[src/rtl/ins_mem_pkg.sv]
// Shared constants for the instruction memory: opcodes, NOP encoding and the boot program.
package ins_mem_pkg;

   localparam logic [6:0] OP_LOAD   = 7'h03;
   localparam logic [6:0] OP_IMM    = 7'h13;
   localparam logic [6:0] OP_STORE  = 7'h23;
   localparam logic [6:0] OP_BRANCH = 7'h63;
   localparam logic [6:0] OP_JALR   = 7'h67;
   localparam logic [6:0] OP_SYSTEM = 7'h73;

   localparam logic [31:0] NOP = 32'h0000_0013;

   localparam int unsigned PROG_LEN = 7;
   localparam logic [31:0] PROG [0:PROG_LEN-1] = '{
      32'h0050_0093,
      32'h00A0_0113,
      32'h0020_81B3,
      32'h4020_8233,
      32'h0030_2023,
      32'h0000_2283,
      32'h0052_0463
   };

   // Words past the end of the boot program read as NOP.
   function automatic logic [31:0] rom_word(input int unsigned idx);
      if (idx < PROG_LEN) return PROG[idx[2:0]];
      return NOP;
   endfunction

endpackage

[src/rtl/ins_imm_gen.sv]
// Immediate selection from a raw instruction word (I, S and B formats; zero otherwise).
module ins_imm_gen
   import ins_mem_pkg::*;
#(
   parameter int w = 32
) (
   input  logic [w-1:0] instruction,
   output logic [11:0]  imm
);

   always_comb begin
      imm = '0;
      case (instruction[6:0])
         OP_LOAD, OP_IMM, OP_JALR, OP_SYSTEM: imm = instruction[31:20];
         OP_STORE:  imm = {instruction[31:25], instruction[11:7]};
         // Branch offsets are kept in half-word units, bit 0 is implied.
         OP_BRANCH: imm = {instruction[31], instruction[7], instruction[30:25], instruction[11:8]};
         default:   imm = '0;
      endcase
   end

endmodule

[src/rtl/ins_mem.sv]
// Instruction memory with registered fetch and field decode.
// Defining INS_MEM_LOAD_EN adds a write port (we/waddr/wdata) for loading programs.
module ins_mem
   import ins_mem_pkg::*;
#(
   parameter int w        = 32,
   parameter int d        = 128,
   parameter int pc_len   = 32,
   parameter int addr_len = 5,
   parameter int oplen    = 7
) (
   input  logic                clk,
   input  logic                rst,
   input  logic [pc_len-1:0]   pcaddress,
`ifdef INS_MEM_LOAD_EN
   input  logic                we,
   input  logic [pc_len-1:0]   waddr,
   input  logic [w-1:0]        wdata,
`endif
   output logic [w-1:0]        instruction,
   output logic [oplen-1:0]    op,
   output logic [addr_len-1:0] rd,
   output logic [addr_len-1:0] rs1,
   output logic [addr_len-1:0] rs2,
   output logic [2:0]          funct3,
   output logic [6:0]          funct7,
   output logic [11:0]         imm
);

   localparam int aw = $clog2(d);

   logic [aw-1:0] ridx;
   logic          rin;
   logic [w-1:0]  rom_q;
   logic [w-1:0]  word_next;
   logic [11:0]   imm_next;

   assign ridx  = pcaddress[2 +: aw];
   assign rin   = (pcaddress >> (aw + 2)) == '0;
   assign rom_q = w'(rom_word(32'(ridx)));

`ifdef INS_MEM_LOAD_EN
   // Loaded words live in a RAM overlay; a per-word flag selects it over the boot ROM.
   // The flags are not reset so that rst never disturbs memory contents.
   logic [w-1:0]  ram [d];
   logic [d-1:0]  written = '0;
   logic [aw-1:0] widx;
   logic          win;

   assign widx = waddr[2 +: aw];
   assign win  = (waddr >> (aw + 2)) == '0;

   always_ff @(posedge clk) begin
      if (we && win) begin
         ram[widx]     <= wdata;
         written[widx] <= 1'b1;
      end
   end

   assign word_next = !rin            ? w'(NOP)   :
                      written[ridx]   ? ram[ridx] : rom_q;
`else
   assign word_next = rin ? rom_q : w'(NOP);
`endif

   ins_imm_gen #(.w(w)) u_imm_gen (
      .instruction (word_next),
      .imm         (imm_next)
   );

   always_ff @(posedge clk or posedge rst) begin
      if (rst) begin
         instruction <= '0;
         op          <= '0;
         rd          <= '0;
         rs1         <= '0;
         rs2         <= '0;
         funct3      <= '0;
         funct7      <= '0;
         imm         <= '0;
      end else begin
         instruction <= word_next;
         op          <= word_next[oplen-1:0];
         rd          <= word_next[7 +: addr_len];
         rs1         <= word_next[15 +: addr_len];
         rs2         <= word_next[20 +: addr_len];
         funct3      <= word_next[14:12];
         funct7      <= word_next[31:25];
         imm         <= imm_next;
      end
   end

endmodule

[config.mk]
export PLATFORM = ihp-sg13g2
export DESIGN_NAME = ins_mem
export DESIGN_NICKNAME = d
export VERILOG_FILES = /design/src/rtl/ins_mem_pkg.sv /design/src/rtl/ins_imm_gen.sv /design/src/rtl/ins_mem.sv
export SDC_FILE = /design/constraint.sdc
export NUM_CORES = 1
export LEC_CHECK = 0
export ABC_CLOCK_PERIOD_IN_PS = 4350
export BUFFER_PORTS_ARGS = -buffer_cell sg13g2_buf_2
export CORE_MARGIN = 35
export CORE_UTILIZATION = 30
export CTS_CLUSTER_DIAMETER = 30
export DETAILED_ROUTE_END_ITERATION = 8
export PLACE_DENSITY_LB_ADDON = 0.08
export REMOVE_ABC_BUFFERS = 1
export SYNTH_ARGS = -nofsm -noshare
export SYNTH_HDL_FRONTEND = slang
export SYNTH_HIERARCHICAL = 1
export SYNTH_SLANG_ARGS = --single-unit
export TNS_END_PERCENT = 5
[constraint.sdc]
create_clock -name clk -period 4.35 [get_ports clk]
set_input_delay 0.2175 -clock clk [delete_from_list [all_inputs] [get_ports clk]]
set_output_delay 0.2175 -clock clk [all_outputs]
set_load 0.01 [all_outputs]
**Yosys cells after proc, flatten, opt, wreduce, memory -nomap -nowiden**

Memory sizes are Yosys's and may differ from the RTL's.
Cells that the tools add are included.
W data, S select, Z words.

- Memories: 1
- Logic and storage cells: 27
- Input bits: 34
- ROM bits: 256
- Register bits after elaboration: 76
- Output and inout bits: 76

- Magnitude comparators: 2
- Equal/unequal tests: 6
- Multiplexer cells: 7
- Reduce and logical (&&, ||, !) cells: 2
- Bitwise logic cells: 1

Memories:

| memory | words | bits a word | rd ports | clocked after Yosys merged registers in | write ports | RTL line | source |
|---|---|---|---|---|---|---|---|
| (name not given) | 8 | 32 | 1 | 0 | 0 | ins_mem_pkg.sv:26 | `if (idx < PROG_LEN) return PROG[idx[2:0]];` |

Operators by type and width:

| cell | number |
|---|---|
| $mux W32 | 5 |
| $pmux W12 S3 | 1 |
| $logic_not A32 Y1 | 1 |
| $eq A7 B7 Y1 const B | 3 |
| $eq A7 B2 Y1 const B | 1 |
| $eq A7 B5 Y1 const B | 1 |
| $eq A7 B6 Y1 const B | 1 |
| $lt A7 B3 Y1 const B | 1 |
| $ge A4 B4 Y1 const B | 1 |
| $not A3 Y4 | 1 |
| $reduce_or A4 Y1 | 1 |
| $mux W1 | 1 |

**Depth between registers and ports, before layout**

Gate-level depths: netlist (run 1).

- Depth after elaboration: 10
- Depth in mapped cells: 9
- Mapped depth without buffers: 7

**Cells and area by module**

The synthesis (run 1) kept the hierarchy.

By module, submodules not included:

| module | seq. area each (sq um) | times used | area each (sq um) | cells each |
|---|---|---|---|---|
| ins_mem | 1273.7 | 1 | 2173.7 | 123 |
| ins_imm_gen | 0.0 | 1 | 591.4 | 57 |

**Worst setup path before layout (run 1)**

No wires, ideal clock.

- Kind: input-to-reg
- From: in pcaddress[9]
- To: reg imm[0]
- Stages: 9
- Data arrival time: 1.484 ns
- Setup slack: 2.738 ns
- Path through: nor4_2 -> nand4_1 -> buf_4 -> nor4_2 -> buf_16 -> and2_2 -> a22oi_1 -> or2_1 -> o21ai_1

- Word-level cells in the longest chain between the ends: 5
- Elaborated cells on any way between the ends: 10

Ends and longest elaborated chain:

| element | RTL line | source |
|---|---|---|
| start: declaration | ins_mem.sv:14 | `input logic [pc_len-1:0] pcaddress,` |
| $logic_not A32 Y1 * | ins_mem.sv:39 | `assign rin = (pcaddress >> (aw + 2)) == '0;` |
| $mux W32 * | ins_mem.sv:63 | `assign word_next = rin ? rom_q : w'(NOP);` |
| $eq A7 B2 Y1, or another cell as far along | ins_imm_gen.sv:13 | `case (instruction[6:0])` |
| $reduce_or A4 Y1 | ins_imm_gen.sv:13 |  |
| $pmux W12 S3 * | ins_imm_gen.sv:13 |  |
| via imm_next[0] | ins_mem.sv:36 | `logic [11:0] imm_next;` |
| end signal: assignment | ins_mem.sv:89 | `imm <= imm_next;` |
| end: declaration | ins_mem.sv:27 | `output logic [11:0] imm` |

The timed path passes the listed nets; every way through them passes the cells marked *.

**Worst setup path in the final report (run 1)**

- From: in pcaddress[9]
- To: reg imm[2]

- Word-level cells in the longest chain between the ends: 5
- Elaborated cells on any way between the ends: 10

Ends and longest elaborated chain:

| element | RTL line | source |
|---|---|---|
| $logic_not A32 Y1 * | ins_mem.sv:39 |  |
| $mux W32 * | ins_mem.sv:63 |  |
| via word_next[5] | ins_mem.sv:35 | `logic [w-1:0] word_next;` |
| $eq A7 B2 Y1, or another cell as far along | ins_imm_gen.sv:13 |  |
| $reduce_or A4 Y1 | ins_imm_gen.sv:13 |  |
| $pmux W12 S3 * | ins_imm_gen.sv:13 |  |
| via imm_next[2] | ins_mem.sv:36 |  |

Marks and branches as above.

==> impl_summary.log, run 1 <==
[metrics] Placed Instances: 260
[metrics] number of instances resized during post-cts repair: 0
[metrics] min Tclk post-route: 1.66 ns
[metrics] Sw Ratio: 16.6%
[metrics] Die X-Extent: 166 microns
[metrics] Initial Utilization: 31.9%
[metrics] # hold bufs at CTS: 0
[metrics] final net count: 301
[metrics] Tap Cells: 0
[metrics] startpoint types: input port
[metrics] number of max-fanout violations in the final report: 0
[metrics] DR vias: 1232
[metrics] commonest cells after routing, fill and taps aside: 77 x sg13g2_buf_2, 50 x sg13g2_tielo, 26 x sg13g2_dfrbpq_1
[metrics] net switching power: 0.0759 mW
[metrics] Area growth, synth to finish: 27.3%
[metrics] average wire per standard cell: 29.7 microns
[metrics] count of endpoints failing hold in the final timing report: 0
[metrics] Longest Clk Path Bufs: 2
[metrics] global-route wire length before repair: 10900 microns
[metrics] root buffer cell: sg13g2_buf_4
[metrics] total overflow reported by the global router: 0
[metrics] Crit path required time: 4.41 ns
[metrics] buffers added on ports: 77
[metrics] Syn Area/Cell: 15.4 sq um
[metrics] internal power summed over all cells: 0.380 mW
[metrics] share of power burned in combinational logic: 8.3%
[metrics] kind of path behind the tightest hold check: input port to flop
[metrics] largest net degree at the start of global routing: 10
[metrics] global router's overall resource usage: 3.79%
[metrics] RSZ-0062 raised after global routing: false
[metrics] combined area of the multi-input logic cells: 960 sq um
[metrics] routability cong.: 0.594
[metrics] flop and latch count out of synthesis: 26
[metrics] fraction of layout cells with a size suffix above 1: 37.5%
[metrics] Worst IR Drop VDD: 0.00220 V
[metrics] DRC violations left: 0
[metrics] num rows: 24
[metrics] sum of negative setup slack: 0 ns
[metrics] vias in the first global route: 1415
[metrics] final std cells w/o fill: 267
[metrics] final WL: 7930 microns
[metrics] slew at the pin closest to its max-slew limit: 0.386 ns
[metrics] Critical Setup Path Class: input port to flop
[metrics] final setup margin: 2.69 ns
[metrics] LEAKAGE: 332 nW
[metrics] sum of routed wire segments on Metal2: 3360 microns
[metrics] sinks on the clock net: 26
[metrics] part of the Yosys area used for sequential elements: 46.1%
[metrics] DPL Wire Length: 6930 microns
[metrics] CP max stage cell: sg13g2_nand4_1
[metrics] maximum fanout encountered on the critical timing path: 6
[metrics] antenna violations before repair: 0
[metrics] clock-pin slew on the worst setup and hold paths: 0.05 ns
[metrics] count of unique library cells instantiated by Yosys: 30
[metrics] number of detailed-routing iterations run before antenna repair: 4
[metrics] total die area: 27600 sq um
[metrics] final setup fails: 0
[metrics] max-slew headroom at the worst pin: 84.6%
[metrics] total I/O pin count: 110
[metrics] number of max-cap violations: 0
[metrics] critical path capture point type: flop
[metrics] f_max: 0.603 GHz
[metrics] most common cell after layout, fill and taps aside: sg13g2_buf_2
[metrics] Post-Synthesis Cells: 180
[metrics] routed wl Metal4: 4 microns
[metrics] number of setup buffers added after CTS: 0
[metrics] number of inserted diodes: 0
[metrics] vias per cell: 4.61
[metrics] area of the mapped netlist: 2770 sq um
[metrics] max-slew violation count: 0
[metrics] wire length on Metal3: 4570 microns
[metrics] number of buffers added by the clock tree synthesis step: 5
[metrics] height of the chip: 166 microns
[metrics] share of total power in sequential cells: 70.6%
[metrics] relative contribution of the clock network to total power: 21.1%
[metrics] status: completed
[metrics] number of filler instances in the final layout: 563
[metrics] Synthesis Warnings: 4
[metrics] CTS tree: built
[metrics] storage element area: 1270 sq um
[metrics] Buf+Inv Stages, Crit Path: 1
[metrics] top cell family by delay on the critical path: simple AND/OR/NAND/NOR gates
[metrics] Placeable Area: 8670 sq um
[metrics] worst slack at placement: 2.46 ns
[metrics] cell area power density: 130 nW/um^2
[metrics] Slowest Stage Delay on Critical Path: 0.37 ns
[metrics] number of antenna-violating nets in the routed design: 0
[metrics] share of the clock period used by the worst path: 38.1%
[metrics] H-tree levels: 2
[metrics] Starting DRT DRC Count: 30
[metrics] cells along the critical path: buf_2 -> nor4_2 -> nand4_1 -> nor3_1 -> and2_2 -> a22oi_1 -> or2_1 -> o21ai_1
[metrics] Arrival @ worst endpoint: 1.72 ns
## stage by stage
| step | util [%] | total power, mW | hold WS (ns) | instance area [sq um] |
|---|---|---|---|---|
| finish | 40.6 | 0.456 | 0.148 | 3520 |
| global route | 40.6 | 0.475 | 0.134 | 3520 |
| CTS | 40.6 | 0.457 | 0.138 | 3520 |
| detailed placement | 39.7 | 0.362 | 0.359 | 3440 |
| global placement | 39.7 | 0.362 | 0.353 | 3440 |
| floorplan | - | 0.345 | 0.275 | 2670 |
## synth_stat cells
master / number / area (sq um)
sg13g2_xnor2_1: 1 / 14.5
sg13g2_or2_1: 1 / 9.07
sg13g2_buf_1: 53 / 385
sg13g2_and2_1: 1 / 9.07
sg13g2_nand2b_1: 8 / 72.6
sg13g2_nor2_1: 2 / 14.5
sg13g2_tielo: 1 / 7.26
sg13g2_mux2_2: 5 / 99.8
sg13g2_nand3b_1: 1 / 12.7
sg13g2_nand2_1: 15 / 109
sg13g2_nor4_1: 4 / 43.5
sg13g2_tiehi: 1 / 7.26
sg13g2_and2_2: 1 / 10.9
sg13g2_nor3_1: 7 / 63.5
sg13g2_inv_1: 10 / 54.4
sg13g2_a22oi_1: 2 / 21.7
sg13g2_nor2b_1: 4 / 36.3
sg13g2_xor2_1: 2 / 29.0
sg13g2_or4_1: 1 / 14.5
sg13g2_buf_2: 2 / 18.1
sg13g2_buf_4: 1 / 14.5
sg13g2_nand4_1: 1 / 10.9
sg13g2_nor4_2: 8 / 174
sg13g2_nor2_2: 1 / 10.9
sg13g2_nor3_2: 3 / 49.0
sg13g2_o21ai_1: 7 / 63.5
sg13g2_a21oi_1: 8 / 72.6
sg13g2_dfrbpq_1: 26 / 1270
sg13g2_buf_16: 1 / 45.4
sg13g2_nand3_1: 2 / 18.1
## worst paths after layout
kind | startpoint | to | cells past startpoint
min | pcaddress[3] | instruction[13]$_DFF_PP0_ | 2
min in group asynchronous | rst | imm[8]$_DFF_PP0_ | 2
max in group asynchronous | rst | instruction[23]$_DFF_PP0_ | 4
max | pcaddress[9] | imm[2]$_DFF_PP0_ | 8
## cell families after synthesis
logic type             share of synthesized area (%)
buffers and inverters                           18.7
other                                          0.525
AND/OR/NAND/NOR                                 23.8
AO/OA/AOI/OAI                                   5.71
multiplexers                                    3.61
XOR/XNOR                                        1.57
flip-flops                                      46.1
## power groups by stage
stage          sequential [mW]  clock (mW)  combinational, mW
3_5_place_dp             0.327           0             0.0352
5_1_grt                  0.321       0.111             0.0430
4_1_cts                  0.322       0.100             0.0353
3_3_place_gp             0.327           0             0.0349
2_1_floorplan            0.327           0             0.0173
6_report                 0.322      0.0963             0.0378
## metal layers
metal | global-route usage, % | up-vias | share of wire [%]
Metal5 | 0 | - | 0
Metal1 | - | 685 | -
Metal4 | 0 | 0 | 0.050
Metal2 | 7.07 | 545 | 42
Metal3 | 7.94 | 2 | 58
## registers in the layout, indices dropped and copies added, names as in the netlist
name,count
funct7,1
imm,12
instruction,3
op,3
rd,3
rs1,1
rs2,3
## cell type report
| type | instances | area share [%] |
|---|---|---|
| Clock inverter | 2 | 0.309 |
| Multi-Input combinational cell | 85 | 27.3 |
| Clock buffer | 5 | 2.06 |
| Inverter | 10 | 1.55 |
| Sequential cell | 26 | 36.2 |
| Timing Repair Buffer | 86 | 21.7 |
| Tie cell | 53 | 10.9 |
(Power assumes the default switching activity.)
==> run 2: changes to the inputs <==
--- a/config.mk
+++ b/config.mk
@@ -5,7 +5,7 @@
 export SDC_FILE = /design/constraint.sdc
 export NUM_CORES = 1
 export LEC_CHECK = 0
-export ABC_CLOCK_PERIOD_IN_PS = 4350
+export ABC_CLOCK_PERIOD_IN_PS = 1500
 export BUFFER_PORTS_ARGS = -buffer_cell sg13g2_buf_2
 export CORE_MARGIN = 35
 export CORE_UTILIZATION = 30
==> constraint.sdc (replaced) <==
create_clock -name clk -period 1.5 [get_ports clk]
set_input_delay 0.075 -clock clk [delete_from_list [all_inputs] [get_ports clk]]
set_output_delay 0.075 -clock clk [all_outputs]
set_load 0.01 [all_outputs]
==> impl_summary.log, run 2 (synthesis results as in run 1) <==
[metrics] number of buffers added by the clock tree synthesis step: 5 (unchanged)
[metrics] antenna violations before repair: 0 (unchanged)
[metrics] number of instances resized during post-cts repair: 0 (unchanged)
[metrics] global-route wire length before repair: 10900 microns (about the same)
[metrics] number of setup buffers added after CTS: 0 (unchanged)
[metrics] # hold bufs at CTS: 0 (unchanged)
[metrics] timing startpoint of the critical path: pcaddress[9] (unchanged)
[metrics] DPL Wire Length: 7020 microns (was 6930 microns)
[metrics] Crit path required time: 1.56 ns (was 4.41 ns)
[metrics] Die X-Extent: 166 microns (unchanged)
[metrics] largest net degree at the start of global routing: 10 (unchanged)
[metrics] number of detailed-routing iterations run before antenna repair: 4 (unchanged)
[metrics] most common cell after layout, fill and taps aside: sg13g2_buf_2 (unchanged)
[metrics] count of endpoints failing hold in the final timing report: 0 (unchanged)
[metrics] Placed Instances: 266 (was 260)
[metrics] combined area of the multi-input logic cells: 960 sq um (unchanged)
[metrics] Worst Hold Path Cells: 2 (unchanged)
[metrics] Critical Setup Path Class: input port to flop (unchanged)
[metrics] f_max: 0.805 GHz
[metrics] total I/O pin count: 110 (unchanged)
[metrics] Hold Crit Start: pcaddress[4] (was pcaddress[3])
[metrics] min Tclk post-route: 1.24 ns
[metrics] Tot Pwr: 1.32 mW (was 0.456 mW)
[metrics] max-slew violation count: 0 (unchanged)
[metrics] max-slew headroom at the worst pin: 90.9% (was 84.6%)
[metrics] height of the chip: 166 microns (unchanged)
[metrics] storage element area: 1270 sq um (unchanged)
[metrics] total die area: 27600 sq um (unchanged)
[metrics] final WL: 7980 microns (was 7930 microns)
[metrics] DR vias: 1225 (was 1232)
[metrics] LEAKAGE: 332 nW (about the same)
[metrics] status: completed (unchanged)
[metrics] buffers added on ports: 77 (unchanged)
[metrics] Starting DRT DRC Count: 30 (unchanged)
[metrics] clock-pin slew on the worst setup and hold paths: 0.05 ns (about the same)
[metrics] DRC violations left: 0 (unchanged)
[metrics] fraction of layout cells with a size suffix above 1: 37.0% (was 37.5%)
[metrics] average wire per standard cell: 29.2 microns (was 29.7 microns)
[metrics] CTS tree: built (unchanged)
[metrics] routability cong.: 0.596 (was 0.594)
[metrics] cell area power density: 370 nW/um^2 (was 130 nW/um^2)
[metrics] number of max-fanout violations in the final report: 0 (unchanged)
[metrics] Initial Utilization: 31.9% (unchanged)
[metrics] number of antenna-violating nets in the routed design: 0 (unchanged)
[metrics] worst hold slack across all endpoints: 0.0183 ns (was 0.148 ns)
[metrics] RSZ-0062 raised after global routing: false (unchanged)
[metrics] maximum fanout encountered on the critical timing path: 7 (was 6)
[metrics] critical path capture point type: flop (unchanged)
[metrics] Worst IR Drop VDD: 0.00292 V (was 0.00220 V)
[metrics] startpoint types: input port (unchanged)
[metrics] Longest Clk Path Bufs: 2 (unchanged)
[metrics] Area growth, synth to finish: 28.9% (was 27.3%)
[metrics] kind of path behind the tightest hold check: input port to flop (unchanged)
[metrics] number of inserted diodes: 0 (unchanged)
[metrics] vias in the first global route: 1381 (was 1415)
[metrics] number of filler instances in the final layout: 555 (was 563)
[metrics] Hold Path Sink: rs1[0]$_DFF_PP0_ (was instruction[13]$_DFF_PP0_)
[metrics] commonest cells after routing, fill and taps aside: 78 x sg13g2_buf_2, 50 x sg13g2_tielo, 26 x sg13g2_dfrbpq_1 (was 77 x sg13g2_buf_2, 50 x sg13g2_tielo, 26 x sg13g2_dfrbpq_1)
[metrics] H-tree levels: 2 (unchanged)
[metrics] final net count: 307 (was 301)
[metrics] share of the clock period used by the worst path: 82.9%
[metrics] final std cells w/o fill: 273 (was 267)
[metrics] total overflow reported by the global router: 0 (unchanged)
[metrics] num rows: 24 (unchanged)
[metrics] Arrival @ worst endpoint: 1.31 ns (was 1.72 ns)
[metrics] number of max-cap violations: 0 (unchanged)
[metrics] Tap Cells: 0 (unchanged)
[metrics] final setup fails: 0 (unchanged)
[metrics] slew at the pin closest to its max-slew limit: 0.228 ns (was 0.386 ns)
[metrics] max FFs per register: 12 (unchanged)
[metrics] global router's overall resource usage: 3.80% (was 3.79%)
[metrics] root buffer cell: sg13g2_buf_4 (unchanged)
[metrics] vias per cell: 4.49 (was 4.61)
[metrics] Reg with most FFs: imm (unchanged)
[metrics] sinks on the clock net: 26 (unchanged)
[metrics] Placeable Area: 8670 sq um (unchanged)
==> run 2: final cells by class <==
class                      instances  share of cell area, %
clock inverter                     2                  0.305
timing repair buffer              92                   22.7
multi-input combinational         85                   26.9
clock buffer                       5                   2.04
inverter                          10                   1.53
tie                               53                   10.8
sequential                        26                   35.7
==> run 2: where the power goes <==
group	internal [mW]	switching, mW
Sequential	0.933	0.000997
Clock	0.127	0.148
Combinational	0.0418	0.0679
Total	1.10	0.217
==> run 2: how the worst max path moves through the flow <==
stage	to	slack, ns
6_report	imm[2]$_DFF_PP0_	0.26
3_5_place_dp	imm[2]$_DFF_PP0_	0.04
3_3_place_gp	imm[0]$_DFF_PP0_	0.03
4_1_cts	imm[3]$_DFF_PP0_	0.25
5_1_grt	imm[3]$_DFF_PP0_	0.09
2_1_floorplan	imm[0]$_DFF_PP0_	-0.35
==> run 2: stage by stage <==
step | setup WS (ns) | area [sq um] | util, % | TNS (ns)
6_report | 0.257 | 3570 | 41.1 | 0
5_1_grt | 0.0946 | 3570 | 41.1 | 0
4_1_cts | 0.245 | 3570 | 41.1 | 0
3_5_place_dp | 0.0384 | 3480 | 40.2 | 0
3_3_place_gp | 0.0321 | 3480 | 40.2 | 0
2_1_floorplan | -0.350 | 2670 | - | -2.03
==> run 2: layer usage <==
metal   wire, microns  share of wire (%)  global-route usage [%]  up-vias
Metal5              0                  0                       0        -
Metal4              0                  0                       0        0
Metal3           4550                 57                    8.00        0
Metal2           3440                 43                    7.02      530
Metal1              -                  -                       -      695
==> run 2: worst max-delay path: stages <==
cell	delay [ns]
sg13g2_buf_2	0.06
sg13g2_nor4_2	0.13
sg13g2_nand4_1	0.25
sg13g2_buf_1	0.17
sg13g2_buf_1	0.16
sg13g2_nor3_1	0.21
sg13g2_mux2_2	0.16
sg13g2_nand2_1	0.06
sg13g2_o21ai_1	0.05
